## config.mk

```make
export PLATFORM = ihp-sg13g2
export DESIGN_NAME = pkt_replay_engine
export DESIGN_NICKNAME = d
export VERILOG_FILES = /design/src/rtl/pkt_replay_pkg.sv /design/src/rtl/pkt_replay_engine_table.sv /design/src/rtl/pkt_replay_engine.sv
export SDC_FILE = /design/constraint.sdc
export NUM_CORES = 1
export LEC_CHECK = 0
export BUFFER_PORTS_ARGS = -buffer_cell sg13g2_buf_2
export CAP_MARGIN = 20
export CORE_ASPECT_RATIO = 0.75
export CORE_MARGIN = 30
export CORE_UTILIZATION = 40
export CTS_BUF_LIST = sg13g2_buf_4 sg13g2_buf_8
export DETAILED_ROUTE_END_ITERATION = 10
export GPL_TIMING_DRIVEN = 0
export PLACE_DENSITY_LB_ADDON = 0.08
export REMOVE_ABC_BUFFERS = 1
export SYNTH_ARGS = -nofsm -noshare
export SYNTH_HDL_FRONTEND = slang
export SYNTH_SLANG_ARGS = --single-unit
```

## constraint.sdc

```tcl
create_clock -name clk -period 4.9 [get_ports clk]
set_clock_uncertainty 0.05 [all_clocks]
set_input_delay 1.47 -clock clk [delete_from_list [all_inputs] [get_ports clk]]
set_output_delay 1.47 -clock clk [all_outputs]
set_load 0.1 [all_outputs]
```

## src/rtl/pkt_replay_pkg.sv

```systemverilog
// Shared types and packet field map for the packet replay engine.
// Field offsets describe the response packet decode.
package pkt_replay_pkg;

  typedef logic [2:0] state_t;

  localparam state_t IDLE  = 3'd0;
  localparam state_t SEND  = 3'd1;
  localparam state_t GAP   = 3'd2;
  localparam state_t DRAIN = 3'd3;
  localparam state_t DONE  = 3'd4;

  localparam int TS_BIT           = 0;
  localparam int SPIKE_BIT        = 4;
  localparam int NODE_LSB         = 5;
  localparam int NODE_W           = 2;
  localparam int RES_LSB          = 16;
  localparam int RES_W            = 17;
  localparam int MIN_PACKET_WIDTH = 33;

endpackage

```

## src/rtl/pkt_replay_engine_table.sv

```systemverilog
// Packet table: DEPTH x PW register array,
// one write port, combinational read port.
module pkt_table #(
  parameter int PW    = 33,
  parameter int DEPTH = 32,
  parameter int AW    = $clog2(DEPTH)
) (
  input  logic          clk,
  input  logic          we,
  input  logic [AW-1:0] waddr,
  input  logic [PW-1:0] wdata,
  input  logic [AW-1:0] raddr,
  output logic [PW-1:0] rdata
);

  logic [PW-1:0] mem_q [DEPTH];

  // Table storage; contents are not reset.
  always_ff @(posedge clk) begin
    if (we) mem_q[waddr] <= wdata;
  end

  assign rdata = mem_q[raddr];

endmodule

```

## src/rtl/pkt_replay_engine.sv

```systemverilog
// Packet replay engine: replays a packet table over valid/ready
// and sinks/decodes responses. Option: PKT_REPLAY_CHECKSUM_EN.
module pkt_replay_engine
  import pkt_replay_pkg::*;
#(
  parameter int PACKET_WIDTH = 33,
  parameter int DEPTH        = 32,
  parameter int GAP_W        = 8,
  parameter int CNT_W        = 16,
  parameter int TIMEOUT      = 1024,
  parameter int PW           = PACKET_WIDTH,
  parameter int AW           = $clog2(DEPTH)
) (
  input  logic               clk,
  input  logic               rst,
  input  logic               cfg_we,
  input  logic [AW-1:0]      cfg_addr,
  input  logic [PW-1:0]      cfg_wdata,
  input  logic               start,
  input  logic               abort,
  input  logic [AW:0]        num_pkts,
  input  logic [GAP_W-1:0]   gap,
  input  logic               loop_en,
  output logic               out_valid,
  input  logic               out_ready,
  output logic [PW-1:0]      out_data,
  input  logic               in_valid,
  output logic               in_ready,
  input  logic [PW-1:0]      in_data,
  output logic               busy,
  output logic               done,
  output logic               timeout,
  output logic [CNT_W-1:0]   sent_cnt,
  output logic [CNT_W-1:0]   rcvd_cnt,
  output logic               rx_timestep,
  output logic               rx_spike,
  output logic [NODE_W-1:0]  rx_node,
`ifdef PKT_REPLAY_CHECKSUM_EN
  output logic [RES_W-1:0]   rx_residue,
  output logic [PW-1:0]      tx_csum,
  output logic [PW-1:0]      rx_csum
`else
  output logic [RES_W-1:0]   rx_residue
`endif
);

  localparam int TW = $clog2(TIMEOUT + 1);

  state_t             state_q, state_d;
  logic [AW-1:0]      idx_q, idx_d;
  logic [AW:0]        num_q, num_d;
  logic [GAP_W-1:0]   gap_q, gap_d;
  logic [GAP_W-1:0]   gcnt_q, gcnt_d;
  logic               loop_q, loop_d;
  logic [TW-1:0]      to_q, to_d;
  logic               tmo_q, tmo_d;
  logic [CNT_W-1:0]   sent_q, sent_d;
  logic [CNT_W-1:0]   rcvd_q, rcvd_d;
  logic               rdy_q, rdy_d;
  logic               ts_q, ts_d;
  logic               spk_q, spk_d;
  logic [NODE_W-1:0]  node_q, node_d;
  logic [RES_W-1:0]   res_q, res_d;
  logic [PW-1:0]      rdata;
  logic               out_fire;
  logic               in_fire;
  logic               last;
  logic               tbl_we;
  logic               unused_in;

  assign tbl_we   = cfg_we && (state_q == IDLE);
  assign out_fire = out_valid && out_ready;
  assign in_fire  = in_valid && rdy_q;
  assign last     = ({1'b0, idx_q} == (num_q - 1'b1));

  pkt_table #(
    .PW    (PW),
    .DEPTH (DEPTH),
    .AW    (AW)
  ) u_table (
    .clk   (clk),
    .we    (tbl_we),
    .waddr (cfg_addr),
    .wdata (cfg_wdata),
    .raddr (idx_q),
    .rdata (rdata)
  );

  // Replay FSM, sink decode and saturating counters.
  always_comb begin
    state_d = state_q;
    idx_d   = idx_q;
    num_d   = num_q;
    gap_d   = gap_q;
    gcnt_d  = gcnt_q;
    loop_d  = loop_q;
    to_d    = to_q;
    tmo_d   = tmo_q;
    sent_d  = sent_q;
    rcvd_d  = rcvd_q;
    rdy_d   = 1'b1;
    ts_d    = ts_q;
    spk_d   = spk_q;
    node_d  = node_q;
    res_d   = res_q;

    if (in_fire) begin
      rcvd_d = (&rcvd_q) ? rcvd_q : rcvd_q + 1'b1;
      ts_d   = in_data[TS_BIT];
      spk_d  = in_data[SPIKE_BIT];
      node_d = in_data[NODE_LSB +: NODE_W];
      res_d  = in_data[RES_LSB +: RES_W];
    end

    unique case (state_q)
      IDLE: begin
        if (start) begin
          num_d   = num_pkts;
          gap_d   = gap;
          loop_d  = loop_en;
          idx_d   = '0;
          sent_d  = '0;
          rcvd_d  = '0;
          tmo_d   = 1'b0;
          state_d = (num_pkts != '0) ? SEND : DONE;
        end
      end
      SEND: begin
        if (out_fire) begin
          sent_d = (&sent_q) ? sent_q : sent_q + 1'b1;
          if (last && !loop_q) begin
            state_d = DRAIN;
            to_d    = '0;
          end else begin
            idx_d = last ? '0 : idx_q + 1'b1;
            if (gap_q != '0) begin
              state_d = GAP;
              gcnt_d  = gap_q;
            end
          end
          if (abort) state_d = DONE;
        end else if (abort) begin
          state_d = DONE;
        end
      end
      GAP: begin
        if (abort) begin
          state_d = DONE;
        end else if (gcnt_q <= 1) begin
          state_d = SEND;
        end else begin
          gcnt_d = gcnt_q - 1'b1;
        end
      end
      DRAIN: begin
        if (rcvd_q >= sent_q) begin
          state_d = DONE;
        end else if (in_fire) begin
          to_d = '0;
        end else if (to_q == TW'(TIMEOUT - 1)) begin
          state_d = DONE;
          tmo_d   = 1'b1;
        end else begin
          to_d = to_q + 1'b1;
        end
      end
      DONE:    state_d = IDLE;
      default: state_d = IDLE;
    endcase
  end

  // State and datapath registers.
  always_ff @(posedge clk or posedge rst) begin
    if (rst) begin
      state_q <= IDLE;
      idx_q   <= '0;
      num_q   <= '0;
      gap_q   <= '0;
      gcnt_q  <= '0;
      loop_q  <= 1'b0;
      to_q    <= '0;
      tmo_q   <= 1'b0;
      sent_q  <= '0;
      rcvd_q  <= '0;
      rdy_q   <= 1'b0;
      ts_q    <= 1'b0;
      spk_q   <= 1'b0;
      node_q  <= '0;
      res_q   <= '0;
    end else begin
      state_q <= state_d;
      idx_q   <= idx_d;
      num_q   <= num_d;
      gap_q   <= gap_d;
      gcnt_q  <= gcnt_d;
      loop_q  <= loop_d;
      to_q    <= to_d;
      tmo_q   <= tmo_d;
      sent_q  <= sent_d;
      rcvd_q  <= rcvd_d;
      rdy_q   <= rdy_d;
      ts_q    <= ts_d;
      spk_q   <= spk_d;
      node_q  <= node_d;
      res_q   <= res_d;
    end
  end

`ifdef PKT_REPLAY_CHECKSUM_EN
  logic [PW-1:0] txc_q, txc_d;
  logic [PW-1:0] rxc_q, rxc_d;

  // Running XOR of sent and received packets.
  always_comb begin
    txc_d = txc_q;
    rxc_d = rxc_q;
    if (out_fire) txc_d = txc_q ^ out_data;
    if (in_fire)  rxc_d = rxc_q ^ in_data;
    if (state_q == IDLE && start) begin
      txc_d = '0;
      rxc_d = '0;
    end
  end

  // Checksum registers.
  always_ff @(posedge clk or posedge rst) begin
    if (rst) begin
      txc_q <= '0;
      rxc_q <= '0;
    end else begin
      txc_q <= txc_d;
      rxc_q <= rxc_d;
    end
  end

  assign tx_csum = txc_q;
  assign rx_csum = rxc_q;
`endif

  assign unused_in   = ^in_data;
  assign out_valid   = (state_q == SEND);
  assign out_data    = out_valid ? rdata : '0;
  assign in_ready    = rdy_q;
  assign busy        = (state_q != IDLE);
  assign done        = (state_q == DONE);
  assign timeout     = tmo_q;
  assign sent_cnt    = sent_q;
  assign rcvd_cnt    = rcvd_q;
  assign rx_timestep = ts_q;
  assign rx_spike    = spk_q;
  assign rx_node     = node_q;
  assign rx_residue  = res_q;

endmodule

```

## ihp-sg13g2_excerpts/config.mk

```make
# From ihp-sg13g2/config.mk (excerpt)
# The design's config.mk overrides what is set with ?=.
export DONT_USE_CELLS += \
sg13g2_lgcp_1 \
sg13g2_sighold \
sg13g2_slgcp_1 \
sg13g2_dfrbp_2
export CORE_MARGIN ?= 17.5
export PLACE_DENSITY ?= 0.65
export MIN_ROUTING_LAYER    ?= Metal2
export MAX_ROUTING_LAYER    ?= Metal5
```

## ihp-sg13g2_excerpts/tech.lef

```lef
# From ihp-sg13g2/lef/sg13g2_tech.lef (excerpt)
LAYER Metal1
  TYPE ROUTING ;
  DIRECTION HORIZONTAL ;
  PITCH 0.42 ;
  WIDTH 0.16 ;
END Metal1
LAYER Metal2
  TYPE ROUTING ;
  DIRECTION VERTICAL ;
  PITCH 0.48 ;
  WIDTH 0.20 ;
END Metal2
LAYER Metal3
  TYPE ROUTING ;
  DIRECTION HORIZONTAL ;
  PITCH 0.42 ;
  WIDTH 0.20 ;
END Metal3
LAYER Metal4
  TYPE ROUTING ;
  DIRECTION VERTICAL ;
  PITCH 0.48 ;
  WIDTH 0.20 ;
END Metal4
LAYER Metal5
  TYPE ROUTING ;
  DIRECTION HORIZONTAL ;
  PITCH 0.42 ;
  WIDTH 0.20 ;
END Metal5
# From ihp-sg13g2/lef/sg13g2_stdcell.lef (excerpt)
SITE CoreSite
  CLASS CORE ;
  SIZE 0.48 BY 3.78 ;
END CoreSite
```

## ihp-sg13g2_excerpts/setRC.tcl

```tcl
# From ihp-sg13g2/setRC.tcl (excerpt)
# kohm/um and pF/um, for estimates until the routed wires are extracted.
set_layer_rc -layer Metal2 -resistance 2.53519E-03 -capacitance 1.69121E-04
set_layer_rc -layer Metal3 -resistance 1.54329E-03 -capacitance 1.82832E-04
set_layer_rc -layer Metal4 -resistance 6.31424E-04 -capacitance 1.66454E-04
set_layer_rc -layer Metal5 -resistance 6.84051E-04 -capacitance 8.57431E-05
set_wire_rc -signal -resistance 2.07259E-03 -capacitance 1.73072E-04
set_wire_rc -clock -resistance 2.48603E-03 -capacitance 1.44812E-04
```

## ihp-sg13g2_excerpts/cells.lib

```liberty
/* Parts of the Liberty data used for synthesis and timing (excerpt, values as in the source).
   Cells: for some kinds of gate, the type with the most instances after synthesis (run 1). Some
   cells of the worst setup path after synthesis (run 1) are included. Delay tables are given for
   some arcs of that path. Other cells, attributes and tables are omitted. */
/* ihp-sg13g2/lib/sg13g2_stdcell_typ_1p20V_25C.lib */
library (sg13g2_stdcell_typ_1p20V_25C) {
  delay_model : table_lookup;
  capacitive_load_unit (1,pf);
  leakage_power_unit : "1pW";
  time_unit : "1ns";
  voltage_unit : "1V";
  nom_temperature : 25;
  nom_voltage : 1.2;
  operating_conditions (sg13g2_stdcell_typ_1p20V_25C) {
    process : 1;
    temperature : 25;
    voltage : 1.2;
  }
  lu_table_template (TIMING_DELAY_7x7ds1) {
    variable_1 : input_net_transition;
    variable_2 : total_output_net_capacitance;
  }
  cell (sg13g2_buf_1) {
    area : 7.2576;
    cell_leakage_power : 110.317;
    pin (X) {
      direction : "output";
      function : "A";
      max_capacitance : 0.3;
    }
    pin (A) {
      direction : "input";
      capacitance : 0.00226339;
    }
  }
  cell (sg13g2_buf_2) {
    area : 9.072;
    pin (X) {
      direction : "output";
      function : "A";
      max_capacitance : 0.6;
      timing () {
        related_pin : "A";
        timing_sense : positive_unate;
        timing_type : combinational;
        cell_rise (TIMING_DELAY_7x7ds1) {
          index_1 ("0.0186, 0.0966, 0.174, 0.3294, 0.6408, 1.263, 2.5074");
          index_2 ("0.001, 0.0468, 0.078, 0.1296, 0.216, 0.36, 0.6");
          values ( \
            "0.0560683, 0.126202, 0.169967, 0.241918, 0.362315, 0.562233, 0.895548", \
            "0.0935084, 0.164723, 0.20844, 0.280341, 0.400506, 0.601202, 0.934418", \
            "0.117733, 0.190429, 0.234213, 0.306203, 0.42641, 0.626761, 0.960431", \
            "0.152792, 0.229717, 0.272788, 0.344359, 0.46425, 0.664215, 0.997503", \
            "0.200937, 0.287749, 0.330368, 0.401223, 0.520785, 0.719891, 1.05289", \
            "0.26609, 0.368462, 0.411913, 0.48229, 0.601108, 0.800279, 1.13212", \
            "0.354724, 0.48041, 0.528316, 0.600564, 0.719995, 0.917843, 1.24889" \
          );
        }
      }
    }
    pin (A) {
      direction : "input";
      capacitance : 0.00261926;
    }
  }
  cell (sg13g2_dfrbpq_1) {
    area : 48.9888;
    cell_leakage_power : 510.516;
    pin (Q) {
      direction : "output";
      function : "IQ";
      max_capacitance : 0.3;
      timing () {
        related_pin : "CLK";
        timing_sense : non_unate;
        timing_type : rising_edge;
        cell_rise (TIMING_DELAY_7x7ds1) {
          index_1 ("0.0186, 0.0966, 0.174, 0.3294, 0.6408, 1.263, 2.5074");
          index_2 ("0.001, 0.0234, 0.039, 0.0648, 0.108, 0.18, 0.3");
          values ( \
            "0.156312, 0.221556, 0.264872, 0.336742, 0.456284, 0.655461, 0.98727", \
            "0.193883, 0.259702, 0.303134, 0.374646, 0.494267, 0.693571, 1.02603", \
            "0.219552, 0.28525, 0.328671, 0.400172, 0.519756, 0.718981, 1.05283", \
            "0.258003, 0.323679, 0.367198, 0.438686, 0.558207, 0.75734, 1.0894", \
            "0.313349, 0.378983, 0.422406, 0.494019, 0.613563, 0.812697, 1.14462", \
            "0.389671, 0.455303, 0.498808, 0.570266, 0.689911, 0.889149, 1.22102", \
            "0.492522, 0.55849, 0.601935, 0.673454, 0.793027, 0.992345, 1.32417" \
          );
        }
      }
    }
    pin (CLK) {
      direction : "input";
      capacitance : 0.00276968;
    }
    pin (D) {
      direction : "input";
      capacitance : 0.00141962;
    }
    pin (RESET_B) {
      direction : "input";
      capacitance : 0.00508666;
    }
    ff (IQ,IQN) {
      clear : "RESET_B'";
      clocked_on : "CLK";
      next_state : "D";
    }
  }
  cell (sg13g2_mux2_1) {
    area : 18.144;
    cell_leakage_power : 246.339;
    pin (X) {
      direction : "output";
      function : "(!S*A0)+(S*A1)";
      max_capacitance : 0.3;
    }
    pin (A0) {
      direction : "input";
      capacitance : 0.00278055;
    }
    pin (A1) {
      direction : "input";
      capacitance : 0.00288461;
    }
    pin (S) {
      direction : "input";
      capacitance : 0.00505031;
    }
  }
}
```

== Word level (Yosys, flattened, before mapping) ==
Memory sizes are Yosys's and may differ from the RTL's.
Cells that the tools add are included.

* Memories: 1
* Memory bits (read-only): 0
* Flip-flop bits (word level): 97
* Latch bits: 0
* Memory bits (writable): 1056

* Div/mod/pow operators: 0
* Add/sub/neg operators: 6
* Mux-type cells: 46
* Shift operators: 0
* Eq/ne operators: 23
* Reductions and logical operators: 22
* Order comparisons: 2
* $mul: 0
* Bitwise operators: 0

{| class="wikitable"
|+ Memory list
! name !! depth !! width !! read ports !! clocked after Yosys merged registers in !! write ports !! line !! source
|-
| u_table.mem_q || 32 || 33 || 1 || 0 || 1 || pkt_replay_engine_table.sv:16 || <nowiki>logic [PW-1:0] mem_q [DEPTH];</nowiki>
|}

{| class="wikitable"
|+ Operators by type and width
! cell !! count
|-
| $mux 16 || 7
|-
| $mux 11 || 5
|-
| $mux 8 || 5
|-
| $mux 3 || 12
|-
| $mux 33 || 1
|-
| $add 16x1->16 const B || 2
|-
| $pmux 16 s2 || 1
|-
| $reduce_and 16->1 || 2
|-
| $pmux 11 s2 || 1
|-
| $mux 5 || 4
|-
| $ge 16x16->1 || 1
|-
| $ne 2x2->1 const B || 8
|-
| $pmux 8 s2 || 1
|-
| $ne 3x3->1 const B || 4
|-
| $pmux 3 s4 || 1
|-
| $reduce_and 6->1 || 2
|-
| $add 11x1->11 const B || 1
|-
| $eq 11x10->1 const B || 1
|-
| $pmux 5 s2 || 1
|-
| $reduce_and 5->1 || 2
|-
| $le 8x1->1 const B || 1
|-
| $reduce_and 4->1 || 2
|-
| $reduce_bool 2->1 || 4
|-
| $reduce_bool 8->1 || 1
|-
| other kinds (18) || 29
|}

== Logic depth before layout (Yosys ltp) ==
Gate-level depths: netlist (run 1).

* Depth in word-level cells: 7
* Depth in mapped cells: 13

== Modules after synthesis ==
From an unflattened synthesis (run 1), not the netlist that was laid out.

* Cells, all modules: 4083
* Area total of the unflattened synthesis: 104285.1 um2

{| class="wikitable"
|+ By module, submodules not included
! module !! cells each !! instances !! sequential area each (um2) !! area an instance (um2)
|-
| pkt_table || 3419 || 1 || 51732.2 || 93727.6
|-
| pkt_replay_engine || 664 || 1 || 4751.9 || 10557.5
|}

== Worst setup path before layout (run 1) ==
OpenSTA, ideal clock, no wires.

* Path type: reg-to-output
* Start point: register idx_q[2]
* End point: output out_data[13]
* Slack: 1.342 ns
* Buffers on the path: 3
* Data required time: 3.380 ns
* Cell stages (with the launch flop): 8
* Data arrival time: 2.038 ns
* Cell sequence: dfrbpq_1 buf_8 buf_2 buf_2 mux4_1 mux4_1 nor2_1 nor3_1

* Word-level cells in the longest chain between the ends: 2

{| class="wikitable"
|+ Ends and longest elaborated chain
! element !! line !! source
|-
| start, declared || pkt_replay_engine.sv:50 || <nowiki>logic [AW-1:0] idx_q, idx_d;</nowiki>
|-
| start signal, assigned || pkt_replay_engine.sv:192 || <nowiki>idx_q <= idx_d;</nowiki>
|-
| $mem_v2 32x33 || -- ||
|-
| $mux 33 || pkt_replay_engine.sv:242 || <nowiki>assign out_data = out_valid ? rdata : '0;</nowiki>
|-
| end, declared || pkt_replay_engine.sv:26 || <nowiki>output logic [PW-1:0] out_data,</nowiki>
|}

Every way passes these cells.

== Worst setup path in the final report (run 1) ==
* Start point: register idx_q[1]
* End point: output out_data[12]

Same word-level chain as after synthesis.

== The excerpt's cells in the synthesized netlist (run 1) ==
{| class="wikitable"
|+ Cells by type
! library cell !! count !! area (um2)
|-
| dfrbpq_1 || 1153 || 56484.1
|-
| mux2_1 || 1137 || 20629.7
|-
| buf_1 || 196 || 1422.5
|-
| buf_2 || 111 || 1007.0
|-
| other types (37) || 1108 || 20269.7
|-
| all cells || 3705 || 99813.0
|}

== Slew, load and delay along the worst setup path after synthesis (run 1) ==
OpenSTA, ideal clock, no wires.

* Path type: reg-to-output
* Launch clock arrival: 0.0000 ns

{| class="wikitable"
|+ Arcs
! library cell !! pins !! edge in and out !! input slew (ns) !! fanout !! output load (pF) !! arc delay (ns) !! output arrival (ns)
|-
| dfrbpq_1 || CLK -> Q || rise -> rise || 0.0000 || 1 || 0.0087 || 0.1698 || 0.1698
|-
| buf_8 || A -> X || rise -> rise || 0.0467 || 7 || 0.0233 || 0.0783 || 0.2480
|-
| buf_2 || A -> X || rise -> rise || 0.0264 || 10 || 0.0911 || 0.1921 || 0.4402
|-
| buf_2 || A -> X || rise -> rise || 0.1937 || 10 || 0.0936 || 0.2608 || 0.7009
|-
| mux4_1 || S0 -> X || rise -> rise || 0.1992 || 1 || 0.0028 || 0.2014 || 0.9023
|-
| mux4_1 || A0 -> X || rise -> rise || 0.0380 || 1 || 0.0030 || 0.1528 || 1.0551
|-
| nor2_1 || B -> Y || rise -> fall || 0.0436 || 1 || 0.0030 || 0.0342 || 1.0893
|-
| nor3_1 || B -> Y || fall -> rise || 0.0414 || 1 || 0.1000 || 0.9484 || 2.0378
|}

* Data arrival time: 2.0378 ns
* Data required time: 3.3800 ns
* Slack: 1.3422 ns

==> impl_results.rst, run 1 <==
.. list-table::
   :header-rows: 1

   * - Metric
     - Value
   * - Outcome
     - finished, violations left
   * - Violations in the final reports
     - fanout limit
   * - Post-Syn Area per Cell
     - 26.9 um^2
   * - Total iterations of the first detailed-routing run
     - 5
   * - Crit path cell chain
     - buf_1 -> buf_2 -> buf_2 -> nor2b_2 -> a221oi_1 -> a22oi_1 -> o21ai_1 -> o21ai_1 -> and2_1 -> buf_2
   * - Transition time at the pin with the least slew margin
     - 0.754 ns
   * - Final Max Tran Viols
     - 0
   * - Period utilization
     - 93.2%
   * - Flop pwr share
     - 60.8%
   * - Setup crit end kind
     - primary output
   * - Number of I/O pins
     - 184
   * - # nets final
     - 5288
   * - Start point of the worst min-delay path
     - to_q[10]$_DFFE_PP0P_
   * - Synthesized instance count
     - 3705
   * - Vias in the first global route
     - 35600
   * - Clock period minus worst slack
     - 4.57 ns
   * - Total of warnings raised by yosys
     - 1
   * - Count of maximum capacitance violations
     - 0
   * - Vias after detailed routing
     - 32600
   * - Cell types with the largest area share after synthesis
     - dfrbpq_1 57%, mux2_1 21%, mux4_1 11%
   * - Worst flop-to-flop path endpoint
     - state_q[1]$_DFFE_PP0P_
   * - Most used flip-flop cell after synthesis
     - dfrbpq_1
   * - Ratio of total power to cell area
     - 258 nW/um^2
   * - Fmax
     - 0.219 GHz
   * - Kind of critical path
     - reg2out
   * - Synth area leader
     - dfrbpq_1
   * - Worst slew margin relative to its limit
     - 69.9%
   * - DRC violations left
     - 0
   * - Switching Share
     - 20.7%
   * - Number of rows created at floorplan
     - 114
   * - Static leakage
     - 9140 nW
   * - Worst hold path endpoint
     - to_q[10]$_DFFE_PP0P_
   * - DR WL/cell
     - 45.9 um
   * - Startpoint type of the worst setup path
     - flip-flop
   * - First-pass GRT wire length
     - 330000 um
   * - Kind of cell with the highest combined delay on the critical path
     - buffers and inverters
   * - Slowest stage cell, crit path
     - buf_1
   * - Launching point of the worst reg2reg path
     - idx_q[4]$_DFFE_PP0P_
   * - Combined global-route utilization of all metal layers
     - 9.67%
   * - Clock network latency to the later pin of the worst-skew pair
     - 0.50 ns
   * - Half-perimeter wire length after detailed placement
     - 173000 um
   * - Setup slack after layout
     - 0.334 ns
   * - Resized cells post-CTS
     - 27
   * - Required time of the critical path
     - 3.38 ns
   * - Type of the tightest min-delay check
     - reg2reg
   * - Quantity of hold-fixing buffers added after cts
     - 0
   * - Total net switching power
     - 5.99 mW
   * - Number of buffers created by CTS
     - 194
   * - Share of the synthesized area in the top cell type
     - 56.6%
   * - Register clock-pin slew on the reported worst setup and hold paths
     - 0.04 ns
   * - Die Area
     - 314000 um^2
   * - Clock network fraction of total power
     - 19.8%
   * - Largest stage delay on the critical path
     - 0.34 ns
   * - RD Place Congestion
     - 0.468
   * - RSZ-0062 raised after global routing
     - false
   * - Data arrival, critical path
     - 3.05 ns
   * - Total congestion overflow
     - 0
   * - Number of buffer and inverter stages on the critical path
     - 4
   * - Area Growth Syn to Fin
     - 12.7%
   * - Final wirelength
     - 240000 um
   * - Standard cell core area
     - 248000 um^2
   * - Highest net fanout along the worst path
     - 8
   * - Pins over their fanout limit
     - 1
   * - Place WS
     - -0.520 ns
   * - Deepest level of the CTS H-tree
     - 5
   * - Tap cell instance count
     - 0
   * - Netlist area before placement
     - 99800 um^2
   * - CTS tree
     - built
   * - Initial antenna violation count
     - 3
   * - Internal power
     - 23.0 mW
   * - Peak ir drop on the vdd network
     - 0.00698 V
   * - Remaining antenna violation count
     - 0
   * - Final setup violation count
     - 0
   * - Sequential element share of the synthesized area
     - 56.6%
   * - Number of I/O port buffers
     - 171
   * - Cell at the root of the clock tree
     - buf_8
   * - Slack of the worst reg-to-reg path
     - 1.56 ns
   * - Horiz. Die Dim
     - 637 um
   * - Fill count
     - 13800
   * - Initial Util
     - 40.2%
   * - Unique masters post-synth
     - 41
   * - Maximum root-to-sink buffer count
     - 4
   * - DR iter-0 viols
     - 1388
   * - Top-count cell post-synth
     - dfrbpq_1
   * - Share of layout cells above drive strength 1
     - 8.41%
   * - Final TNS setup
     - 0 ns
   * - Layout Cells excl Fill
     - 5217
   * - Setup Buffers After CTS
     - 0
   * - Share of power burned in combinational logic
     - 19.4%
   * - Total placed cells including tap cells
     - 5002
   * - Cell depth of the worst hold path
     - 2
   * - CP dominant cell by count
     - buf_2
   * - Most frequent cells after synthesis
     - 1153 x dfrbpq_1, 1137 x mux2_1, 296 x mux4_1
   * - Final Hold Violating Endpoints
     - 0
   * - CTS Sinks
     - 1153
   * - Final Core Density
     - 45.3%
   * - Vertical die dimension
     - 493 um
   * - R2R cell count
     - 12
   * - Number of vias per cell
     - 6.25
   * - Largest net degree at the start of global routing
     - 17
   * - Number of synthesized register bits
     - 1153
[registers in the layout, indices dropped and copies added, names as in the netlist]
signal	count
gap_q	8
gcnt_q	8
idx_q	5
in_ready	1
loop_q	1
num_q	6
rcvd_cnt	16
rx_node	2
rx_residue	17
rx_spike	1
rx_timestep	1
sent_cnt	16
state_q	3
timeout	1
to_q	11
u_table.mem_q	1056
[cells by family after synthesis]
family                    after synthesis  share of synthesized area (%)
and+or+nand+nor                       388                           3.38
muxes                                1435                           32.0
DFF                                  1153                           56.6
xor gates and xnor gates               19                          0.276
other                                   1                        0.00727
buffers and inverters                 503                           5.67
AOI/OAI and AO/OA                     206                           2.07
[through the flow]
step                      power, mW  instance area (um^2)  hold slack (ns)
after floorplan                23.5                102000            0.196
after global placement         26.1                104000            0.210
after detailed placement       23.4                107000            0.208
after CTS                      29.0                112000            0.220
after global routing           30.0                112000            0.230
final                          29.0                113000            0.221
[worst max path at each step]
stage                     cells past startpoint                  from      endpoint
after detailed placement                     13  idx_q[1]$_DFFE_PP0P_  out_data[19]
after CTS                                    12  idx_q[0]$_DFFE_PP0P_  out_data[13]
after global placement                        7  idx_q[1]$_DFFE_PP0P_  out_data[19]
final                                        10  idx_q[1]$_DFFE_PP0P_  out_data[12]
after floorplan                               5  idx_q[2]$_DFFE_PP0P_   out_data[0]
after global routing                         10  idx_q[3]$_DFFE_PP0P_  out_data[14]
[placed cells by master, fill, tap and decap left out, types with 6 or more instances in the layout]
master and count:
inv_1 41, nand2_1 102, and2_1 21, or2_1 7, tiehi 1057, mux2_1 1137
mux4_1 296, nor4_1 7, antennanp 7, nand2b_1 30, xnor2_1 12, nor2_1 89
a22oi_1 21, buf_2 194, o21ai_1 81, a221oi_1 24, and4_1 6, dfrbpq_1 1151
nand4_1 14, nor2b_1 17, xor2_1 7, buf_8 209, nor3_1 40, buf_1 498
a21oi_1 74, nand3_1 26
[routing by layer]
layer / track usage [%] / wire [um] / vias up
Metal3: 17.7 / 120000 / 299
Metal5: 0 / 70 / -
Metal2: 21.2 / 118000 / 15600
Metal4: 0.0339 / 1850 / 14
Metal1: - / - / 16700
[final cells by class]
type / count / area [um^2] / area share [%]
flip-flops and latches: 1153 / 56500 / 50.2
inverters: 44 / 247 / 0.219
diodes: 7 / 38.1 / 0.0339
clock buffers: 209 / 4930 / 4.38
repair buffers: 697 / 5450 / 4.84
multi-input cells: 2048 / 37700 / 33.5
tie cells: 1057 / 7670 / 6.82
clock inverters: 2 / 23.6 / 0.0210
[worst register-to-register path, stage delays in order, from the launching register on]
cell and delay [ns]:
dfrbpq_1 0.17, buf_1 0.27, buf_1 0.34, buf_1 0.36, inv_1 0.10, buf_2 0.25
buf_2 0.31, nor3_1 0.16, nand2_1 0.12, a221oi_1 0.48, nand2b_2 0.11, a221oi_1 0.27
mux2_1 0.22
[power by group through the flow]
stage               clock [mW]  sequential (mW)  combinational (mW)
finish                    5.74             17.6                5.62
global route              6.12             17.8                6.03
CTS                       5.77             17.6                5.65
detailed placement           0             17.7                5.63
global placement             0             18.2                7.89
floorplan                    0             17.8                5.63
Note: power is estimated with default switching activity, not from simulation.
==> run 2, diff against run 1 <==
Settings changed: ABC_AREA set to 1, BUFFER_PORTS_ARGS -buffer_cell sg13g2_buf_2 to -buffer_cell sg13g2_buf_4.
==> impl_results.rst, run 2 <==
.. list-table::
   :header-rows: 1

   * - Metric
     - Value
   * - Outcome
     - finished, violations left
   * - Violations in the final reports
     - fanout limit
   * - Half-perimeter wire length after detailed placement
     - 223000 um (+29%)
   * - Switching Share
     - 26.7% (+6.0 points)
   * - Total net switching power
     - 8.00 mW (+34%)
   * - Setup crit end kind
     - primary output
   * - Initial antenna violation count
     - 4 (+1)
   * - Vias after detailed routing
     - 49200 (+51%)
   * - DR WL/cell
     - 36.8 um (-20%)
   * - RSZ-0062 raised after global routing
     - true
   * - Vertical die dimension
     - 494 um (+0.25%)
   * - Initial Util
     - 40.3% (+0.13 points)
   * - Sequential element share of the synthesized area
     - 56.3% (-0.32 points)
   * - Place WS
     - -1.26 ns (-0.738 ns)
   * - Number of antenna repair diodes
     - 0 (-7)
   * - Area Growth Syn to Fin
     - 16.1%
   * - Synthesized instance count
     - 6250 (+69%)
   * - Required time of the critical path
     - 3.38 ns (about the same)
   * - Layout Cells excl Fill
     - 7960 (+53%)
   * - Clock period minus worst slack
     - 4.67 ns (+0.0992 ns)
   * - CTS Sinks
     - 1153 (unchanged)
   * - Number of I/O pins
     - 184 (unchanged)
   * - Register clock-pin slew on the reported worst setup and hold paths
     - 0.04 ns (about the same)
   * - Slowest stage cell, crit path
     - a221oi_1
   * - Internal power
     - 22.0 mW (-4.3%)
   * - Number of buffer and inverter stages on the critical path
     - 11 (+7)
   * - Flip-flop count of the largest register after layout
     - 1056 (unchanged)
   * - Share of layout cells above drive strength 1
     - 6.19% (-2.2 points)
   * - Total power
     - 30.0 mW (+3.6%)
   * - Final setup violation count
     - 0 (unchanged)
   * - Top-count cell post-synth
     - nand2_1
   * - Final wirelength
     - 293000 um (+22%)
   * - Transition time at the pin with the least slew margin
     - 0.612 ns (-0.142 ns)
   * - Quantity of hold-fixing buffers added after cts
     - 0 (unchanged)
   * - Die Area
     - 315000 um^2 (+0.51%)
   * - Type of the tightest min-delay check
     - reg2reg
   * - DRC violations left
     - 0 (unchanged)
   * - Number of I/O port buffers
     - 171 (unchanged)
   * - Pins over their fanout limit
     - 1 (unchanged)
   * - Unique masters post-synth
     - 36 (-12%)
   * - Fmax
     - 0.214 GHz (-2.1%)
   * - Total iterations of the first detailed-routing run
     - 5 (unchanged)
   * - Combined global-route utilization of all metal layers
     - 11.7% (+2.0 points)
   * - Largest net degree at the start of global routing
     - 17 (unchanged)
   * - Setup slack after layout
     - 0.235 ns (-0.0992 ns)
   * - Total placed cells including tap cells
     - 7747 (+55%)
   * - Tap cell instance count
     - 0 (unchanged)
   * - Worst slack on hold paths
     - 0.237 ns (+0.0163 ns)
   * - Worst slew margin relative to its limit
     - 75.6% (+5.7 points)
   * - Most common cell after layout, fill and taps aside
     - nand2_1
   * - Standard cell core area
     - 249000 um^2 (+0.25%)
   * - CTS tree
     - built
   * - Remaining antenna violation count
     - 0 (unchanged)
   * - Ratio of total power to cell area
     - 258 nW/um^2 (about the same)
   * - RD Place Congestion
     - 0.461 (-1.5%)
   * - Largest stage delay on the critical path
     - 0.48 ns (+0.14 ns)
   * - Register ranked first by flip-flop count
     - u_table.mem_q
   * - Data arrival, critical path
     - 3.15 ns (+0.10 ns)
   * - Deepest level of the CTS H-tree
     - 5 (unchanged)
   * - Total congestion overflow
     - 0 (unchanged)
   * - Highest net fanout along the worst path
     - 8 (unchanged)
   * - Most frequent cells in the layout
     - 1410 x nand2_1, 1328 x o21ai_1, 1150 x dfrbpq_1
   * - Maximum root-to-sink buffer count
     - 4 (unchanged)
   * - Crit path cell chain
     - buf_8 -> buf_4 -> inv_4 -> buf_4 -> buf_8 -> nor2_2 -> buf_2 -> buf_4 -> inv_1 -> buf_4 -> buf_8 -> o21ai_1 -> nor4_2 -> o21ai_1 -> and2_1 -> a221oi_1 -> buf_8
   * - Vias in the first global route
     - 48200 (+35%)
   * - Cell types with the largest area share after synthesis
     - dfrbpq_1 56%, o21ai_1 12%, nand2_1 10%
   * - Number of synthesized register bits
     - 1153 (unchanged)
   * - # nets final
     - 8037 (+52%)
   * - Kind of cell with the highest combined delay on the critical path
     - buffers and inverters
   * - Post-Syn Area per Cell
     - 16.1 um^2 (-40%)
   * - Share of power burned in combinational logic
     - 22.9% (+3.5 points)
   * - DR iter-0 viols
     - 2904 (+110%)
   * - Cell at the root of the clock tree
     - buf_8
   * - First-pass GRT wire length
     - 407000 um (+23%)
   * - Clock network latency to the later pin of the worst-skew pair
     - 0.50 ns (about the same)
   * - Synth area leader
     - dfrbpq_1
   * - Final TNS setup
     - 0 ns (unchanged)
   * - Number of vias per cell
     - 6.18 (-1.0%)
   * - Final Hold Violating Endpoints
     - 0 (unchanged)
   * - Period utilization
     - 95.2% (+2.0 points)
   * - Most frequent cells after synthesis
     - 1411 x nand2_1, 1328 x o21ai_1, 1153 x dfrbpq_1
   * - Startpoint type of the worst setup path
     - flip-flop
   * - Most used flip-flop cell after synthesis
     - dfrbpq_1
   * - Netlist area before placement
     - 100000 um^2 (+0.58%)
   * - Static leakage
     - 8740 nW (-4.3%)
   * - Horiz. Die Dim
     - 638 um (+0.26%)
   * - Share of the synthesized area in the top cell type
     - 56.3% (-0.32 points)
   * - Number of rows created at floorplan
     - 114 (unchanged)
   * - Final Max Tran Viols
     - 0 (unchanged)
   * - Clock network fraction of total power
     - 19.2% (-0.6 points)
   * - Count of maximum capacitance violations
     - 0 (unchanged)
   * - Number of buffers created by CTS
     - 194 (unchanged)
   * - Kind of critical path
     - reg2out
   * - Total of warnings raised by yosys
     - 1 (unchanged)
   * - Flop pwr share
     - 57.9% (-2.9 points)
   * - Peak ir drop on the vdd network
     - 0.0162 V (+130%)
run 2: cell count changes in the layout (fill, tap and decap cells not counted), sizes merged, moves of 296 or more:
cell,before,now
a21oi,77,393
buf,906,1276
mux2,1139,60
mux4,296,0
nand2,106,1435
o21ai,81,1328
run 2: final timing paths:
path | startpoint | slack, ns | cells past startpoint | end
hold / removal | u_table.mem_q[11][26]$_DFFE_PP_ | 0.24 | 2 | u_table.mem_q[11][26]$_DFFE_PP_
setup reg to reg | state_q[0]$_DFFE_PP0P_ | 1.70 | 15 | sent_cnt[14]$_DFFE_PP0P_
min in group asynchronous | rst | 1.52 | 4 | state_q[2]$_DFFE_PP0P_
hold reg to reg | u_table.mem_q[11][26]$_DFFE_PP_ | 0.24 | 2 | u_table.mem_q[11][26]$_DFFE_PP_
setup / recovery | idx_q[1]$_DFFE_PP0P_ | 0.23 | 17 | out_data[5]
max in group asynchronous | rst | 2.58 | 7 | rx_residue[11]$_DFFE_PP0P_
run 2: stage by stage:
| step | utilization, % | instance area, um^2 |
|---|---|---|
| floorplan | - | 102000 |
| global placement | 42.0 | 105000 |
| detailed placement | 44.7 | 111000 |
| CTS | 46.7 | 116000 |
| global route | 46.8 | 117000 |
| finish | 46.8 | 117000 |
run 2: final cells by class:
type                       instances  area, um^2
tie                             1057        7670
fill                           15000      132000
clock inverter                     3        23.6
inverter                         285        1570
multi-input combinational       4186       36500
clock buffer                     209        4930
sequential                      1153       56500
timing repair buffer            1067        9330
run 2: metal layers:
layer,vias up,wire length (um),part of all wire [%],global-route usage [%]
Metal5,-,156,0.053,0
Metal4,13,12400,4.2,0.396
Metal3,1350,144000,49,21.1
Metal2,23700,137000,47,25.5
Metal1,24100,-,-,-
run 2: logic make-up after synthesis:
group	count (synthesis)	share of synthesized area, %
AND/OR/NAND/NOR	2223	17.5
AO/OA/AOI/OAI	1888	17.6
flip-flops	1153	56.3
buffers and inverters	910	7.36
multiplexers	60	1.08
XOR/XNOR	15	0.217
other	1	0.00723
run 2: power groups by stage:
stage | sequential (mW) | clock [mW] | combinational [mW]
2_1_floorplan | 17.6 | 0 | 4.73
3_3_place_gp | 17.8 | 0 | 6.97
3_5_place_dp | 17.5 | 0 | 6.70
4_1_cts | 17.4 | 5.75 | 6.79
5_1_grt | 17.6 | 6.10 | 7.61
6_report | 17.4 | 5.76 | 6.87
run 2: repair_timing:
action	in CTS	in global routing
pin swaps	3	3
gates resized for setup	87	26
setup buffers	4	3
setup endpoints to repair	33	23
run 2: worst register-to-register path: cells and delay by family, from the launching register on:
family                 cells  stage delay, ns
buffers and inverters      9            2.20
DFF                        1            0.18
and+or+nand+nor            6            0.64
==> run 3, diff against run 2 <==
Settings changed: CTS_BUF_LIST sg13g2_buf_4 sg13g2_buf_8 to not set.
==> impl_results.rst, run 3 (synthesis gave the netlist of run 2 again) <==
.. list-table::
   :header-rows: 1

   * - Metric
     - Value
   * - Flip-flop count of the largest register after layout
     - 1056 (unchanged)
   * - Clock network latency to the later pin of the worst-skew pair
     - 0.43 ns (-0.07 ns)
   * - Peak ir drop on the vdd network
     - 0.00915 V (-44%)
   * - Quantity of hold-fixing buffers added after cts
     - 0 (unchanged)
   * - Vias after detailed routing
     - 49200 (-0.089%)
   * - Data arrival, critical path
     - 3.07 ns (-0.08 ns)
   * - Register clock-pin slew on the reported worst setup and hold paths
     - 0.03 ns (about the same)
   * - Horiz. Die Dim
     - 638 um (unchanged)
   * - Vias in the first global route
     - 48300 (+0.18%)
   * - Worst hold path endpoint
     - u_table.mem_q[11][26]$_DFFE_PP_
   * - Maximum root-to-sink buffer count
     - 4 (unchanged)
   * - Total power
     - 33.7 mW (+12%)
   * - Number of I/O pins
     - 184 (unchanged)
   * - Total placed cells including tap cells
     - 7747 (unchanged)
   * - Startpoint type of the worst setup path
     - flip-flop
   * - Ratio of total power to cell area
     - 278 nW/um^2 (+8.0%)
   * - Register ranked first by flip-flop count
     - u_table.mem_q
   * - DR iter-0 viols
     - 2879 (-0.86%)
   * - R2R cell count
     - 15 (unchanged)
   * - Metal2 track utilization from global routing
     - 25.6% (+0.078 points)
   * - Total iterations of the first detailed-routing run
     - 7 (+2)
   * - Period utilization
     - 93.8% (-1.4 points)
   * - Summed area of non-filler cells in the final layout
     - 121000 um^2 (+3.9%)
   * - Tap cell instance count
     - 0 (unchanged)
   * - RSZ-0062 raised after global routing
     - false
   * - Number of rows created at floorplan
     - 114 (unchanged)
   * - Placed Area
     - 111000 um^2 (unchanged)
   * - Area Growth Syn to Fin
     - 20.7%
   * - Deepest level of the CTS H-tree
     - 5 (unchanged)
   * - CTS tree
     - built
   * - Violations in the final reports
     - fanout limit
   * - Die Area
     - 315000 um^2 (unchanged)
   * - Routing usage on Metal3
     - 21.1% (+0.028 points)
   * - Crit path launch
     - idx_q[3]$_DFFE_PP0P_
   * - Outcome
     - finished, violations left
   * - Total congestion overflow
     - 0 (unchanged)
   * - Half-perimeter wire length after detailed placement
     - 223000 um (unchanged)
   * - Initial antenna violation count
     - 5 (+1)
   * - Combined global-route utilization of all metal layers
     - 11.7% (+0.030 points)
   * - RD Place Congestion
     - 0.461 (unchanged)
   * - Vertical die dimension
     - 494 um (unchanged)
   * - Most frequent cells in the layout
     - 1410 x nand2_1, 1328 x o21ai_1, 1151 x dfrbpq_1
   * - Worst slew margin relative to its limit
     - 75.5% (-0.13 points)
   * - Largest net degree at the start of global routing
     - 17 (unchanged)
   * - Type of the tightest min-delay check
     - reg2reg
   * - Final Max Tran Viols
     - 0 (unchanged)
   * - Final wirelength
     - 294000 um (+0.30%)
   * - Clock period minus worst slack
     - 4.59 ns (-0.0706 ns)
   * - Most common cell after layout, fill and taps aside
     - nand2_1
   * - Worst flop-to-flop path endpoint
     - sent_cnt[14]$_DFFE_PP0P_
   * - Required time of the critical path
     - 3.38 ns (about the same)
   * - Pins over their fanout limit
     - 1 (unchanged)
   * - Start point of the worst min-delay path
     - u_table.mem_q[11][26]$_DFFE_PP_
   * - # nets final
     - 8036 (-0.012%)
   * - Cell at the root of the clock tree
     - buf_16
   * - Number of buffers created by CTS
     - 194 (unchanged)
   * - Setup crit end kind
     - primary output
   * - Static leakage
     - 8610 nW (-1.5%)
   * - Final Hold Violating Endpoints
     - 0 (unchanged)
   * - DRC violations left
     - 0 (unchanged)
   * - Remaining antenna violation count
     - 0 (unchanged)
   * - Cell depth of the worst hold path
     - 2 (unchanged)
   * - Initial Util
     - 40.3% (unchanged)
   * - Standard cell core area
     - 249000 um^2 (unchanged)
   * - First-pass GRT wire length
     - 408000 um (+0.25%)
   * - Metal4 layer usage reported by global route
     - 0.418% (+0.022 points)
   * - Layer carrying the most global-route usage
     - Metal2
   * - Number of I/O port buffers
     - 171 (unchanged)
   * - Number of vias per cell
     - 6.18 (about the same)
   * - Kind of critical path
     - reg2out
   * - Transition time at the pin with the least slew margin
     - 0.615 ns (+0.00335 ns)
   * - CTS Sinks
     - 1153 (unchanged)
   * - Share of layout cells above drive strength 1
     - 6.21% (+0.014 points)
   * - Final setup violation count
     - 0 (unchanged)
   * - Slack of the worst reg-to-reg path
     - 1.58 ns (-0.12 ns)
   * - Worst slack on hold paths
     - 0.235 ns (-0.00186 ns)
   * - Fmax
     - 0.218 GHz (+1.5%)
   * - Highest net fanout along the worst path
     - 8 (unchanged)
   * - DR WL/cell
     - 36.9 um (+0.30%)
   * - Launching point of the worst reg2reg path
     - state_q[0]$_DFFE_PP0P_
   * - Layout Cells excl Fill
     - 7960 (unchanged)
   * - Count of maximum capacitance violations
     - 0 (unchanged)
[run 3: cell types whose count changed in the layout (fill, tap and decap cells not counted), moves of 2 or more]
cell	previous run	this run
buf_16	0	210
buf_4	189	187
buf_2	37	40
buf_8	218	11
buf_1	832	828
antennanp	0	2
[run 3: worst max path at each step]
stage / depth (start not counted) / endpoint
6_report: 14 / out_data[26]
5_1_grt: 16 / out_data[5]
4_1_cts: 16 / out_data[5]
3_5_place_dp: 18 / out_data[5]
3_3_place_gp: 8 / out_data[27]
2_1_floorplan: 7 / out_data[21]
[run 3: area by class of cell]
| cell class | count | area (um^2) |
|---|---|---|
| fillers | 14600 | 128000 |
| flip-flops and latches | 1153 | 56500 |
| multi-input cells | 4186 | 36500 |
| clock buffers | 210 | 9530 |
| repair buffers | 1066 | 9350 |
| tie cells | 1057 | 7670 |
| inverters | 285 | 1570 |
| diodes | 2 | 10.9 |
| clock inverters | 1 | 5.44 |
[run 3: what timing repair did]
item	CTS	global route
setup endpoints to repair	33	17
setup buffers	4	0
pin swaps	5	1
resized for setup	87	28
[run 3: per-stage QoR]
step                TNS [ns]  setup slack [ns]  utilization [%]
detailed placement    -17.58             -1.26             44.7
floorplan            -319.91             -9.06                -
finish                     0             0.305             48.6
global route               0            0.0226             48.6
global placement    -1303.18            -26.36             42.0
CTS                  -0.0465           -0.0465             48.6
[run 3: power breakdown]
group          internal (mW)  switching (mW)  total (mW)
Clock                   6.23            3.14        9.38
Sequential              16.5           0.878        17.4
Combinational           2.36            4.53        6.89
[run 3: critical path: stages, from the launching register on]
cell and delay, ns:
dfrbpq_1 0.20, buf_1 0.27, buf_2 0.25, inv_1 0.13
buf_1 0.28, buf_2 0.23, buf_1 0.21, buf_1 0.20
o21ai_1 0.12, a21oi_1 0.05, o21ai_1 0.11, nand3_1 0.14
a21o_1 0.16, a21oi_1 0.09, buf_4 0.21
[run 3: metal layers]
layer,up-vias,wire length (um)
Metal1,24100,-
Metal5,-,425
Metal3,1318,144000
Metal4,45,12800
Metal2,23700,137000
